--- src/rtl/flp_pkg.sv ---
// Shared types and constants for the link-pulse burst transmitter.
package flp_pkg;

    typedef enum logic [1:0] {
        ST_IDLE  = 2'd0,
        ST_PULSE = 2'd1,
        ST_GAP   = 2'd2,
        ST_WAIT  = 2'd3
    } flp_state_e;

    localparam logic MODE_NLP = 1'b0;
    localparam logic MODE_FLP = 1'b1;

    function automatic int flp_slots(input int word_w);
        return 2 * word_w + 1;
    endfunction

endpackage

--- src/rtl/flp_period_timer.sv ---
// Burst period counter with a slot phase counter; flags terminal count,
// last cycle of a slot and last cycle of a pulse.
module flp_period_timer #(
    parameter int SLOT_CYC  = 1250,
    parameter int BURST_CYC = 320000,
    parameter int PULSE_CYC = 2,
    parameter int CNT_W     = 20
) (
    input  logic clk,
    input  logic rst_n,
    input  logic clr,
    input  logic run,
    output logic tc,
    output logic slot_end,
    output logic pulse_end
);

    localparam int PH_W = $clog2(SLOT_CYC);

    logic [CNT_W-1:0] cnt_q, cnt_d;
    logic [PH_W-1:0]  ph_q, ph_d;

    // next counter values: clear wins over run
    always_comb begin
        cnt_d = cnt_q;
        ph_d  = ph_q;
        if (clr) begin
            cnt_d = {CNT_W{1'b0}};
            ph_d  = {PH_W{1'b0}};
        end else if (run) begin
            cnt_d = cnt_q + CNT_W'(1);
            if (ph_q == PH_W'(SLOT_CYC - 1)) begin
                ph_d = {PH_W{1'b0}};
            end else begin
                ph_d = ph_q + PH_W'(1);
            end
        end else begin
            cnt_d = cnt_q;
            ph_d  = ph_q;
        end
    end

    // counter registers
    always_ff @(posedge clk or negedge rst_n) begin
        if (!rst_n) begin
            cnt_q <= {CNT_W{1'b0}};
            ph_q  <= {PH_W{1'b0}};
        end else begin
            cnt_q <= cnt_d;
            ph_q  <= ph_d;
        end
    end

    assign tc        = (cnt_q == CNT_W'(BURST_CYC - 1));
    assign slot_end  = (ph_q == PH_W'(SLOT_CYC - 1));
    assign pulse_end = (ph_q == PH_W'(PULSE_CYC - 1));

endmodule

--- src/rtl/flp_burst_tx.sv ---
// 10BASE-T link pulse transmitter: FLP bursts or single NLPs on a fixed
// period, with a one-deep pending page buffer loaded at burst start.
module flp_burst_tx
    import flp_pkg::*;
#(
    parameter int PULSE_CYC = 2,
    parameter int SLOT_CYC  = 1250,
    parameter int BURST_CYC = 320000,
    parameter int WORD_W    = 16,
    parameter int CNT_W     = 20
) (
    input  logic              clk,
    input  logic              rst_n,
    input  logic              en,
    input  logic              mode,
    input  logic [WORD_W-1:0] page_data,
    input  logic              page_valid,
    output logic              page_ready,
    output logic              tx_p,
    output logic              tx_active,
    output logic              burst_start,
    output logic              burst_done,
    output logic [7:0]        burst_cnt
);

    localparam int SLOTS  = flp_slots(WORD_W);
    localparam int SLOT_W = $clog2(SLOTS);
    localparam int IDX_W  = $clog2(WORD_W);

    flp_state_e        state_q, state_d;
    logic [SLOT_W-1:0] slot_q, slot_d, slot_nxt_s;
    logic [IDX_W-1:0]  data_idx_s;
    logic              mode_q, mode_d;
    logic [WORD_W-1:0] active_q, active_d, pend_q, pend_d;
    logic              pend_full_q, pend_full_d;
    logic              arm_q, arm_d;
    logic [7:0]        burst_cnt_q, burst_cnt_d;
    logic              tx_p_q, tx_p_d, tx_active_q, tx_active_d;
    logic              burst_start_q, burst_start_d, burst_done_q, burst_done_d;
    logic              start_s, done_s, to_idle_s, last_s, accept_s, slot_pulse_s;
    logic              clr_s, run_s, tc_s, slot_end_s, pulse_end_s;

    assign page_ready   = !pend_full_q && !burst_start_q;
    assign accept_s     = page_valid && page_ready;
    assign slot_nxt_s   = slot_q + SLOT_W'(1);
    assign data_idx_s   = IDX_W'(slot_nxt_s >> 1);
    // even slots carry clock pulses, odd slots carry data bits LSB first
    assign slot_pulse_s = !slot_nxt_s[0] || active_q[data_idx_s];
    assign last_s       = (mode_q == MODE_NLP) ? (slot_q == {SLOT_W{1'b0}})
                                               : (slot_q == SLOT_W'(SLOTS - 1));
    assign clr_s        = (state_q == ST_IDLE) || start_s || to_idle_s;
    assign run_s        = !clr_s;

    flp_period_timer #(
        .SLOT_CYC  (SLOT_CYC),
        .BURST_CYC (BURST_CYC),
        .PULSE_CYC (PULSE_CYC),
        .CNT_W     (CNT_W)
    ) u_timer (
        .clk       (clk),
        .rst_n     (rst_n),
        .clr       (clr_s),
        .run       (run_s),
        .tc        (tc_s),
        .slot_end  (slot_end_s),
        .pulse_end (pulse_end_s)
    );

    // next-state, page buffer and output decode
    always_comb begin
        state_d     = state_q;
        slot_d      = slot_q;
        mode_d      = mode_q;
        active_d    = active_q;
        pend_d      = pend_q;
        pend_full_d = pend_full_q;
        burst_cnt_d = burst_cnt_q;
        arm_d       = 1'b0;
        start_s     = 1'b0;
        done_s      = 1'b0;
        to_idle_s   = 1'b0;
        case (state_q)
            ST_IDLE: begin
                // en is registered once so the burst begins one edge later
                if (arm_q) begin
                    start_s = 1'b1;
                end else begin
                    arm_d = en;
                end
            end
            ST_PULSE: begin
                if (pulse_end_s) begin
                    if (last_s) begin
                        state_d = ST_WAIT;
                        done_s  = 1'b1;
                    end else begin
                        state_d = ST_GAP;
                    end
                end else begin
                    state_d = ST_PULSE;
                end
            end
            ST_GAP: begin
                if (slot_end_s) begin
                    slot_d  = slot_nxt_s;
                    state_d = slot_pulse_s ? ST_PULSE : ST_GAP;
                end else begin
                    state_d = ST_GAP;
                end
            end
            ST_WAIT: begin
                if (tc_s) begin
                    if (en) begin
                        start_s = 1'b1;
                    end else begin
                        state_d   = ST_IDLE;
                        to_idle_s = 1'b1;
                    end
                end else begin
                    state_d = ST_WAIT;
                end
            end
            default: begin
                state_d = ST_IDLE;
            end
        endcase

        if (start_s) begin
            state_d = ST_PULSE;
            slot_d  = {SLOT_W{1'b0}};
            mode_d  = mode;
            if (pend_full_q) begin
                active_d    = pend_q;
                pend_full_d = 1'b0;
            end else begin
                active_d = active_q;
            end
        end else begin
            mode_d = mode_q;
        end

        if (done_s) begin
            burst_cnt_d = burst_cnt_q + 8'd1;
        end else begin
            burst_cnt_d = burst_cnt_q;
        end

        if (accept_s) begin
            pend_d      = page_data;
            pend_full_d = 1'b1;
        end else begin
            pend_d = pend_q;
        end

        tx_p_d        = (state_d == ST_PULSE);
        tx_active_d   = (state_d == ST_PULSE) || (state_d == ST_GAP);
        burst_start_d = start_s;
        burst_done_d  = done_s;
    end

    // state, page buffer and registered outputs
    always_ff @(posedge clk or negedge rst_n) begin
        if (!rst_n) begin
            state_q       <= ST_IDLE;
            slot_q        <= {SLOT_W{1'b0}};
            mode_q        <= MODE_NLP;
            active_q      <= {WORD_W{1'b0}};
            pend_q        <= {WORD_W{1'b0}};
            pend_full_q   <= 1'b0;
            arm_q         <= 1'b0;
            burst_cnt_q   <= 8'd0;
            tx_p_q        <= 1'b0;
            tx_active_q   <= 1'b0;
            burst_start_q <= 1'b0;
            burst_done_q  <= 1'b0;
        end else begin
            state_q       <= state_d;
            slot_q        <= slot_d;
            mode_q        <= mode_d;
            active_q      <= active_d;
            pend_q        <= pend_d;
            pend_full_q   <= pend_full_d;
            arm_q         <= arm_d;
            burst_cnt_q   <= burst_cnt_d;
            tx_p_q        <= tx_p_d;
            tx_active_q   <= tx_active_d;
            burst_start_q <= burst_start_d;
            burst_done_q  <= burst_done_d;
        end
    end

    assign tx_p        = tx_p_q;
    assign tx_active   = tx_active_q;
    assign burst_start = burst_start_q;
    assign burst_done  = burst_done_q;
    assign burst_cnt   = burst_cnt_q;

endmodule

--- config.mk ---
export PLATFORM = ihp-sg13g2
export DESIGN_NAME = flp_burst_tx
export DESIGN_NICKNAME = d
export VERILOG_FILES = /design/src/rtl/flp_pkg.sv /design/src/rtl/flp_period_timer.sv /design/src/rtl/flp_burst_tx.sv
export SDC_FILE = /design/constraint.sdc
export NUM_CORES = 1
export LEC_CHECK = 0
export BUFFER_PORTS_ARGS = -buffer_cell sg13g2_buf_2
export CELL_PAD_IN_SITES_DETAIL_PLACEMENT = 0
export CELL_PAD_IN_SITES_GLOBAL_PLACEMENT = 1
export CORE_UTILIZATION = 53
export DETAILED_ROUTE_END_ITERATION = 7
export PLACE_DENSITY = 0.86
export SLEW_MARGIN = 20
export SYNTH_ARGS = -nofsm -noshare
export SYNTH_HDL_FRONTEND = slang
export SYNTH_SLANG_ARGS = --single-unit
--- constraint.sdc ---
create_clock -name clk -period 3.1 [get_ports clk]
set_input_delay 0.93 -clock clk [delete_from_list [all_inputs] [get_ports clk]]
set_output_delay 0.93 -clock clk [all_outputs]
set_load 0.005 [all_outputs]
==> impl_metrics.ini, run 1 <==
[pwr]
ir_drop_mv = 2.90
p_sw_share_pct = 13.7
p_clk_share_pct = 31.2
p_per_area_nw_per_um2 = 266
p_comb_share_pct = 1.2
p_leak_nw = 367
seqPwrFrac_pct = 67.6
intPower_w = 0.00188
p_sw_w = 0.000297
power_w = 0.00218

[status]
status = complete, but fails checks
violations = max-fanout violations

[placement]
dp_hpwl_mm = 7.76
gp_congestion = 0.493
io_buffers = 33
dpl-instance-area_um2 = 7730

[sta]
setup_violations = 0
maxSlewViolCount = 0
rsz0062_at_grt = false
period_share_pct = 54.8
fmax_mhz = 589
final.min_clock_period_ns = 1.70
skew_ns = 0.00580
worst_pin_slew_ns = 0.430
tns_ns = 0
finalHoldViolations = 0
max_slew_margin_pct = 82.8
finalHoldWorstSlack_ns = 0.278
drv_fanout = 1

[critical_path]
crit_path_end_kind = flip-flop
critPathLaunchType = flip-flop
critical_path_arrival_ns = 1.92
cp_max_fo = 8
cp.required_ns = 3.32
rrSetupSlack_ns = 1.40
worstSetupPathType = flip-flop to flip-flop

[drt]
routed_wl_mm = 10.3
drtIter0Drc = 121
avgRoutedWirePerCell_um = 23.5
antenna_left = 0
drc = 0
drtPass1Iterations = 5
vias = 2690
via_per_inst = 6.16

[clock_network]
cts_hold_buf = 0
clockBufferDepth = 2
worstSkewPairLatency_ns = 0.34
cts.sinks = 86
cts_setup_buffers = 0
post_cts_resized = 0
htreeDepth = 4
path_clk_slew_ns = 0.04
cts_tree = built
cts-root-buf = buf_4
cts_buffers = 17

[layout]
area_growth_syn_to_layout_pct = 10.7
fin_nets = 450
antennaDiodeCount = 0
design_area_um2 = 8170
final_layout_size_suffix_gt1_share_pct = 15.1
final_util_pct = 61.3

[synth]
syn_nets = 385
ys_seq_elements = 86
synth_area_leader_cell = dfrbpq_1
yosysTopAreaCellShare_pct = 57.1
mappedNetlistArea_um2 = 7380
synthFlopType = dfrbpq_1
syn_avg_cell_area_um2 = 20.3
ys_seq_area_share_pct = 57.1
synth_most_common_cell = dfrbpq_1
yosys_warnings = 1
synth_cell_types = 36
synthTopCellsByCount = dfrbpq_1, nor2_1, mux2_1
synthTopCellsByArea = dfrbpq_1, mux2_1, xor2_1
syn_inst = 364

[global_routing]
grt_max_degree = 17
antenna_found_initial = 0
grt_pass1_vias = 2903
grt_pass1_wl_mm = 17.3
overflow = 0
grt.total_usage_pct = 6.43

[min_path]
hp-class = flip-flop to flip-flop

[job]
drv_cap = 0

[die]
die_h_um = 153
taps = 0
io_pins = 34
core_um2 = 13300
rows = 30
fp.dieArea_um2 = 23400
die_w_um = 153
initial_utilization_pct = 55.3
-- worst paths after layout --
path,startpoint,depth (start not counted),end
setup / recovery,u_timer.cnt_q[0],8,active_q[14]
hold / removal,burst_cnt[7],1,burst_cnt[7]
setup reg to reg,u_timer.cnt_q[0],8,active_q[14]
hold reg to reg,burst_cnt[7],1,burst_cnt[7]
max in group asynchronous,rst_n,4,u_timer.cnt_q[16]
min in group asynchronous,rst_n,1,pend_q[7]
-- worst max-delay path, cell delays in order (launching register included) --
cell      delay, ns
dfrbpq_1       0.23
and4_1         0.26
nand3_1        0.14
nor3_2         0.15
a21o_2         0.17
nand2_2        0.11
buf_1          0.16
buf_1          0.20
mux2_1         0.17
-- metrics by stage --
| step | worst slack [ns] | instances |
|---|---|---|
| CTS | 1.39 | 437 |
| finish | 1.40 | 437 |
| global route | 1.24 | 437 |
| floorplan | 1.43 | 364 |
| detailed placement | 1.14 | 410 |
| global placement | 1.18 | 410 |
-- layout by cell type, fill, tap and decap left out --
cell type / instances
dfrbpq_1: 86
nor2_1: 44
buf_2: 34
mux2_1: 30
buf_1: 29
xor2_1: 24
nand2_1: 21
xnor2_1: 20
inv_1: 17
buf_8: 16
nand3_1: 12
o21ai_1: 12
nand4_1: 10
and2_1: 9
a21oi_1: 8
and4_1: 7
mux2_2: 7
nor4_1: 6
nor3_1: 5
and3_1: 4
nor2b_1: 4
nand2b_1: 4
or2_1: 4
a21o_1: 4
a22oi_1: 3
a221oi_1: 3
nand3b_1: 3
nor3_2: 2
or2_2: 2
or4_1: 1
a21o_2: 1
nor4_2: 1
or3_1: 1
nand2_2: 1
and4_2: 1
buf_4: 1
-- power by group through the flow --
stage	logic, W	clock network [W]	registers, W
after floorplan	0.000000234	0	0.00149
after global placement	0.0000254	0	0.00149
after detailed placement	0.0000265	0	0.00149
after CTS	0.0000266	0.000695	0.00147
after global routing	0.0000288	0.000749	0.00147
final	0.0000259	0.000680	0.00147
-- state kept, by name (all words and copies together) (netlist names) --
| name | flops |
|---|---|
| u_timer.cnt_q | 20 |
| active_q | 16 |
| pend_q | 16 |
| u_timer.ph_q | 11 |
| burst_cnt | 8 |
| slot_q | 6 |
| state_q | 2 |
| arm_q | 1 |
| burst_done | 1 |
| burst_start | 1 |
| mode_q | 1 |
| pend_full_q | 1 |
| tx_active | 1 |
| tx_p | 1 |
-- cells by family (layout without fill, tap and decap cells) --
logic type	after synthesis	count (layout)	synth area share [%]
DFF	86	86	57.1
and+or+nand+nor	142	142	17.8
AOI/OAI and AO/OA	31	31	4.37
buffers and inverters	24	97	2.85
xor gates and xnor gates	44	44	8.65
muxes	37	37	9.27
-- per-layer routing --
layer   global-route usage (%)  routed length (µm)  up-vias
Metal1                       -                   -     1464
Metal2                    16.7                5680     1199
Metal3                    9.83                4480       27
Metal4                       0                 126        0
Metal5                       0                   0        -
-- area by class of cell --
type                    instances  area [µm²]
inverters                       7        38.1
flip-flops and latches         86        4210
repair buffers                 63         519
fillers                       687        5160
clock buffers                  17         392
clock inverters                10        54.4
multi-input cells             254        2960
(Power assumes the default switching activity.)
==> run 2, diff against run 1 <==
--- a/config.mk
+++ b/config.mk
@@ -8,9 +8,9 @@
 export BUFFER_PORTS_ARGS = -buffer_cell sg13g2_buf_2
 export CELL_PAD_IN_SITES_DETAIL_PLACEMENT = 0
 export CELL_PAD_IN_SITES_GLOBAL_PLACEMENT = 1
-export CORE_UTILIZATION = 53
+export CORE_UTILIZATION = 44
 export DETAILED_ROUTE_END_ITERATION = 7
-export PLACE_DENSITY = 0.86
+export PLACE_DENSITY = 0.76
 export SLEW_MARGIN = 20
 export SYNTH_ARGS = -nofsm -noshare
 export SYNTH_HDL_FRONTEND = slang
==> constraint.sdc (replaced) <==
create_clock -name clk -period 1.4 [get_ports clk]
set_input_delay 0.42 -clock clk [delete_from_list [all_inputs] [get_ports clk]]
set_output_delay 0.42 -clock clk [all_outputs]
set_load 0.005 [all_outputs]
==> impl_metrics.ini, run 2 (same netlist as run 1, synthesis figures left out) <==
[status]
status = complete, but fails checks
violations = max-fanout violations

[sta]
worst_pin_slew_ns = 0.218
setup_ws_ns = 0.0753
period_share_pct = 94.6
maxSlewViolCount = 0
max_slew_margin_pct = 91.3
setup_violations = 0
drv_fanout = 1
rsz0062_at_grt = true
finalHoldWorstSlack_ns = 0.272
skew_ns = 0.00454
fmax_mhz = 755
final.min_clock_period_ns = 1.32
tns_ns = 0
finalHoldViolations = 0

[placement]
dp_cells = 436
gp_congestion = 0.492
dp_hpwl_mm = 8.29
pre_cts_slack_ns = 0.00612
io_buffers = 33

[layout]
largest_reg_flops = 20
fin_nets = 478
final_common_cell = dfrbpq_1
reg.largest.list = u_timer.cnt_q (20), active_q (16), pend_q (16)
final_layout_size_suffix_gt1_share_pct = 19.4
top_register = u_timer.cnt_q
antennaDiodeCount = 0
fin_cells = 465
area_growth_syn_to_layout_pct = 15.1
final_cell_mix = dfrbpq_1, buf_2, nor2_1

[global_routing]
antenna_found_initial = 0
overflow = 0
grt.total_usage_pct = 5.86
grt_pass1_wl_mm = 17.8
grt_max_degree = 17
grt_pass1_vias = 2954

[critical_path]
r2r_end = u_timer.cnt_q[12]
crit_path_end_kind = flip-flop
rrSetupSlack_ns = 0.08
cp_slowest_cell = dfrbpq_1
cp_num_cells = 8
critical_path_arrival_ns = 1.54
crit_top_cell = buf_1
path_delay_family = simple AND/OR/NAND/NOR gates
worstSetupPathType = flip-flop to flip-flop
reg2reg_from = u_timer.cnt_q[2]
cp_max_fo = 4
crit_end = u_timer.cnt_q[12]
cpPeakStageDelay_ns = 0.21
critPathLaunchType = flip-flop
cp.required_ns = 1.62
critPathLaunch = u_timer.cnt_q[2]
worstRegToRegCells = 8
path_cells = nand4_1, buf_1, nor3_1, buf_1, and3_1, nand2_1, xor2_1, nor2_1
critical_path_buf_inv_count = 2

[drt]
drtPass1Iterations = 4
drc = 0
drtIter0Drc = 132
avgRoutedWirePerCell_um = 23.5
via_per_inst = 5.95
routed_wl_mm = 10.9
antenna_left = 0
vias = 2769

[clock_network]
cts_hold_buf = 0
cts_buffers = 17
htreeDepth = 4
clockBufferDepth = 2
cts_tree = built
path_clk_slew_ns = 0.03
cts-root-buf = buf_4
cts.sinks = 86
worstSkewPairLatency_ns = 0.34

[die]
core_um2 = 16100
die_w_um = 165
rows = 33
initial_utilization_pct = 45.8
io_pins = 34
fp.dieArea_um2 = 27100
die_h_um = 165
taps = 0

[job]
drv_cap = 0

[min_path]
hp-class = primary input to flip-flop

[pwr]
ir_drop_mv = 8.80
p_per_area_nw_per_um2 = 569
p_leak_nw = 524
-- run 2: area by class of cell --
| class | count | area [µm²] |
|---|---|---|
| sequential | 86 | 4210 |
| clock inverter | 10 | 54.4 |
| timing repair buffer | 91 | 797 |
| inverter | 7 | 38.1 |
| fill | 882 | 7610 |
| clock buffer | 17 | 392 |
| multi-input combinational | 254 | 3000 |
-- run 2: metal layers --
metal	vias to the layer above	global-route usage, %	wire length, µm
Metal5	-	0	0
Metal4	0	0	118
Metal3	35	9.70	4870
Metal2	1212	14.2	5920
Metal1	1522	-	-
-- run 2: stage by stage --
| stage | util, % | instance area [µm²] | power, W |
|---|---|---|---|
| 4_1_cts | 52.3 | 8430 | 0.00487 |
| 2_1_floorplan | - | 7380 | 0.00330 |
| 3_3_place_gp | 49.5 | 7970 | 0.00336 |
| 5_1_grt | 52.7 | 8490 | 0.00497 |
| 3_5_place_dp | 49.5 | 7970 | 0.00336 |
| 6_report | 52.7 | 8490 | 0.00484 |
-- run 2: worst register-to-register path, stage delays in order (launching register included) --
cell	delay (ns)
dfrbpq_1	0.21
nand4_1	0.20
buf_1	0.12
nor3_1	0.15
buf_1	0.14
and3_1	0.16
nand2_1	0.08
xor2_1	0.10
nor2_1	0.05
-- run 2: how the worst min path moves through the flow --
stage / from / end / slack (ns) / cells past startpoint
after floorplan: arm_q / arm_q / 0.25 / 1
after global placement: arm_q / arm_q / 0.27 / 1
after detailed placement: arm_q / arm_q / 0.27 / 1
after CTS: page_data[2] / pend_q[2] / 0.26 / 2
after global routing: page_data[15] / pend_q[15] / 0.23 / 2
final: page_data[13] / pend_q[13] / 0.27 / 2
-- run 2: what timing repair did --
item,4_1_cts,5_1_grt
setup buffers,0,2
setup endpoints to repair,1,46
resized for setup,1,11
pin swaps,0,9
-- run 2: report_power, final --
part / total [W] / internal, W / switching, W
sequential: 0.00326 / 0.00326 / 0
combinational: 0.0000648 / 0.0000258 / 0.0000389
clock: 0.00151 / 0.000883 / 0.000628
==> run 3, diff against run 2 <==
--- a/config.mk
+++ b/config.mk
@@ -8,9 +8,9 @@
 export BUFFER_PORTS_ARGS = -buffer_cell sg13g2_buf_2
 export CELL_PAD_IN_SITES_DETAIL_PLACEMENT = 0
 export CELL_PAD_IN_SITES_GLOBAL_PLACEMENT = 1
-export CORE_UTILIZATION = 44
+export CORE_UTILIZATION = 26
 export DETAILED_ROUTE_END_ITERATION = 7
-export PLACE_DENSITY = 0.76
+export PLACE_DENSITY = 0.48
 export SLEW_MARGIN = 20
 export SYNTH_ARGS = -nofsm -noshare
 export SYNTH_HDL_FRONTEND = slang
==> impl_metrics.ini, run 3 (same netlist as run 1, synthesis figures left out) <==
[pwr]
intPower_w = 0.00502
ir_drop_mv = 6.76
p_leak_nw = 1240
p_per_area_nw_per_um2 = 653
p_sw_share_pct = 14.0
seqPwrFrac_pct = 55.9
p_clk_share_pct = 43.0
p_comb_share_pct = 1.1
p_sw_w = 0.000816

[drt]
routed_wl_mm = 11.7
drc = 0
metal2_length_mm = 6.22
wl_metal4_um = 31
vias = 2767
antenna_left = 0
avgRoutedWirePerCell_um = 24.6
via_per_inst = 5.79
top_layer_used = Metal4
drtIter0Drc = 69
drtPass1Iterations = 4
route.metal3.wl_mm = 5.48

[critical_path]
critical_path_arrival_ns = 1.52
rrSetupSlack_ns = 0.06
crit_path_end_kind = flip-flop
critPathLaunchType = flip-flop
reg2reg_from = u_timer.ph_q[3]
cp_slowest_cell = or4_1
worstSetupPathType = flip-flop to flip-flop
r2r_end = burst_cnt[7]
worstRegToRegCells = 7
cpPeakStageDelay_ns = 0.22
crit_top_cell = and4_2
path_cells = or4_1, buf_2, nor3_2, and4_2, and4_2, nand4_1, xnor2_1
cp.required_ns = 1.59
cp_max_fo = 4

[status]
status = complete, but fails checks
violations = max-fanout violations

[clock_network]
clockBufferDepth = 2
path_clk_slew_ns = 0.03
htreeDepth = 4
cts_hold_buf = 0
cts.sinks = 86
cts-root-buf = buf_8
cts_tree = built
worstSkewPairLatency_ns = 0.30
cts_buffers = 17

[layout]
nFillCells = 1824
final_util_pct = 32.0
design_area_um2 = 8940
top_register = u_timer.cnt_q
final_layout_size_suffix_gt1_share_pct = 19.2
final_cell_mix = dfrbpq_1, buf_2, buf_1
area_growth_syn_to_layout_pct = 21.1
reg.largest.list = u_timer.cnt_q (20), active_q (16), pend_q (16)
largest_reg_flops = 20
final_common_cell = dfrbpq_1
fin_nets = 491
antennaDiodeCount = 0
fin_cells = 478

[die]
fp.dieArea_um2 = 41400
core_um2 = 27900
die_h_um = 203
rows = 44
io_pins = 34
die_w_um = 203
initial_utilization_pct = 26.4
taps = 0

[sta]
rsz0062_at_grt = true
final.min_clock_period_ns = 1.34
skew_ns = 0.0107
max_slew_margin_pct = 91.1
drv_fanout = 1
setup_violations = 0
setup_ws_ns = 0.0638
tns_ns = 0
period_share_pct = 95.4
fmax_mhz = 748
worst_pin_slew_ns = 0.222
finalHoldViolations = 0
maxSlewViolCount = 0

[placement]
dpl-instance-area_um2 = 8060
pre_cts_slack_ns = 0.0313
io_buffers = 33
dp_cells = 446
gp_congestion = 0.473
dp_hpwl_mm = 9.00

[global_routing]
grt.total_usage_pct = 4.05
grt_pass1_wl_mm = 18.9
grt_max_degree = 17
antenna_found_initial = 0
overflow = 0
grt_pass1_vias = 3034

[job]
drv_cap = 0

[min_path]
hp-class = flip-flop to flip-flop
hold_start = burst_cnt[7]
holdPathEnd = burst_cnt[7]
whs_path_depth = 1
run 3: cell types whose count changed in the layout (fill, tap and decap cells not counted), moves of 3 or more:
cell	previous run	this run
buf_1	39	49
buf_16	0	16
buf_2	46	50
buf_4	6	3
buf_8	17	3
run 3: worst max-delay path by stage:
stage                                start      endpoint  slack (ns)  cells after the start
after global placement     u_timer.ph_q[3]  burst_cnt[7]        0.05                      7
after floorplan           u_timer.cnt_q[0]  active_q[14]        0.02                      9
after detailed placement   u_timer.ph_q[3]  burst_cnt[7]        0.03                      7
final                      u_timer.ph_q[3]  burst_cnt[7]        0.06                      7
after global routing       u_timer.ph_q[3]  burst_cnt[7]       -0.04                      7
after CTS                  u_timer.ph_q[3]  burst_cnt[7]        0.01                      7
run 3: metal layers:
metal,vias up,GRT usage [%]
Metal5,-,0
Metal2,1205,9.57
Metal3,15,6.91
Metal4,0,0
Metal1,1547,-
run 3: what timing repair did:
action,CTS,global route
setup endpoints to repair,0,44
setup buffers,0,5
resized for setup,0,8
run 3: layout make-up:
cell class | count | area [µm²] | area share, %
clock buffer | 17 | 749 | 8.38
clock inverter | 10 | 54.4 | 0.609
inverter | 7 | 38.1 | 0.426
multi-input combinational | 254 | 2980 | 33.4
sequential | 86 | 4210 | 47.1
timing repair buffer | 104 | 900 | 10.1
run 3: power by group through the flow:
stage | sequential, W | combinational (W) | clock (W)
3_3_place_gp | 0.00329 | 0.0000680 | 0
2_1_floorplan | 0.00330 | 0.000000468 | 0
4_1_cts | 0.00326 | 0.0000687 | 0.00257
3_5_place_dp | 0.00329 | 0.0000685 | 0
6_report | 0.00326 | 0.0000659 | 0.00251
5_1_grt | 0.00326 | 0.0000738 | 0.00268
run 3: per-stage QoR:
stage / total power, W / hold slack (ns)
global route: 0.00601 / 0.271
detailed placement: 0.00336 / 0.267
floorplan: 0.00330 / 0.248
global placement: 0.00336 / 0.265
CTS: 0.00590 / 0.276
finish: 0.00584 / 0.276
run 3: worst max-delay path: cells and delay by family (launching register included):
kind                      cells  cell delay, ns
buffers and inverters         1            0.09
and+or+nand+nor               5            0.85
DFF                           1            0.17
xor gates and xnor gates      1            0.11
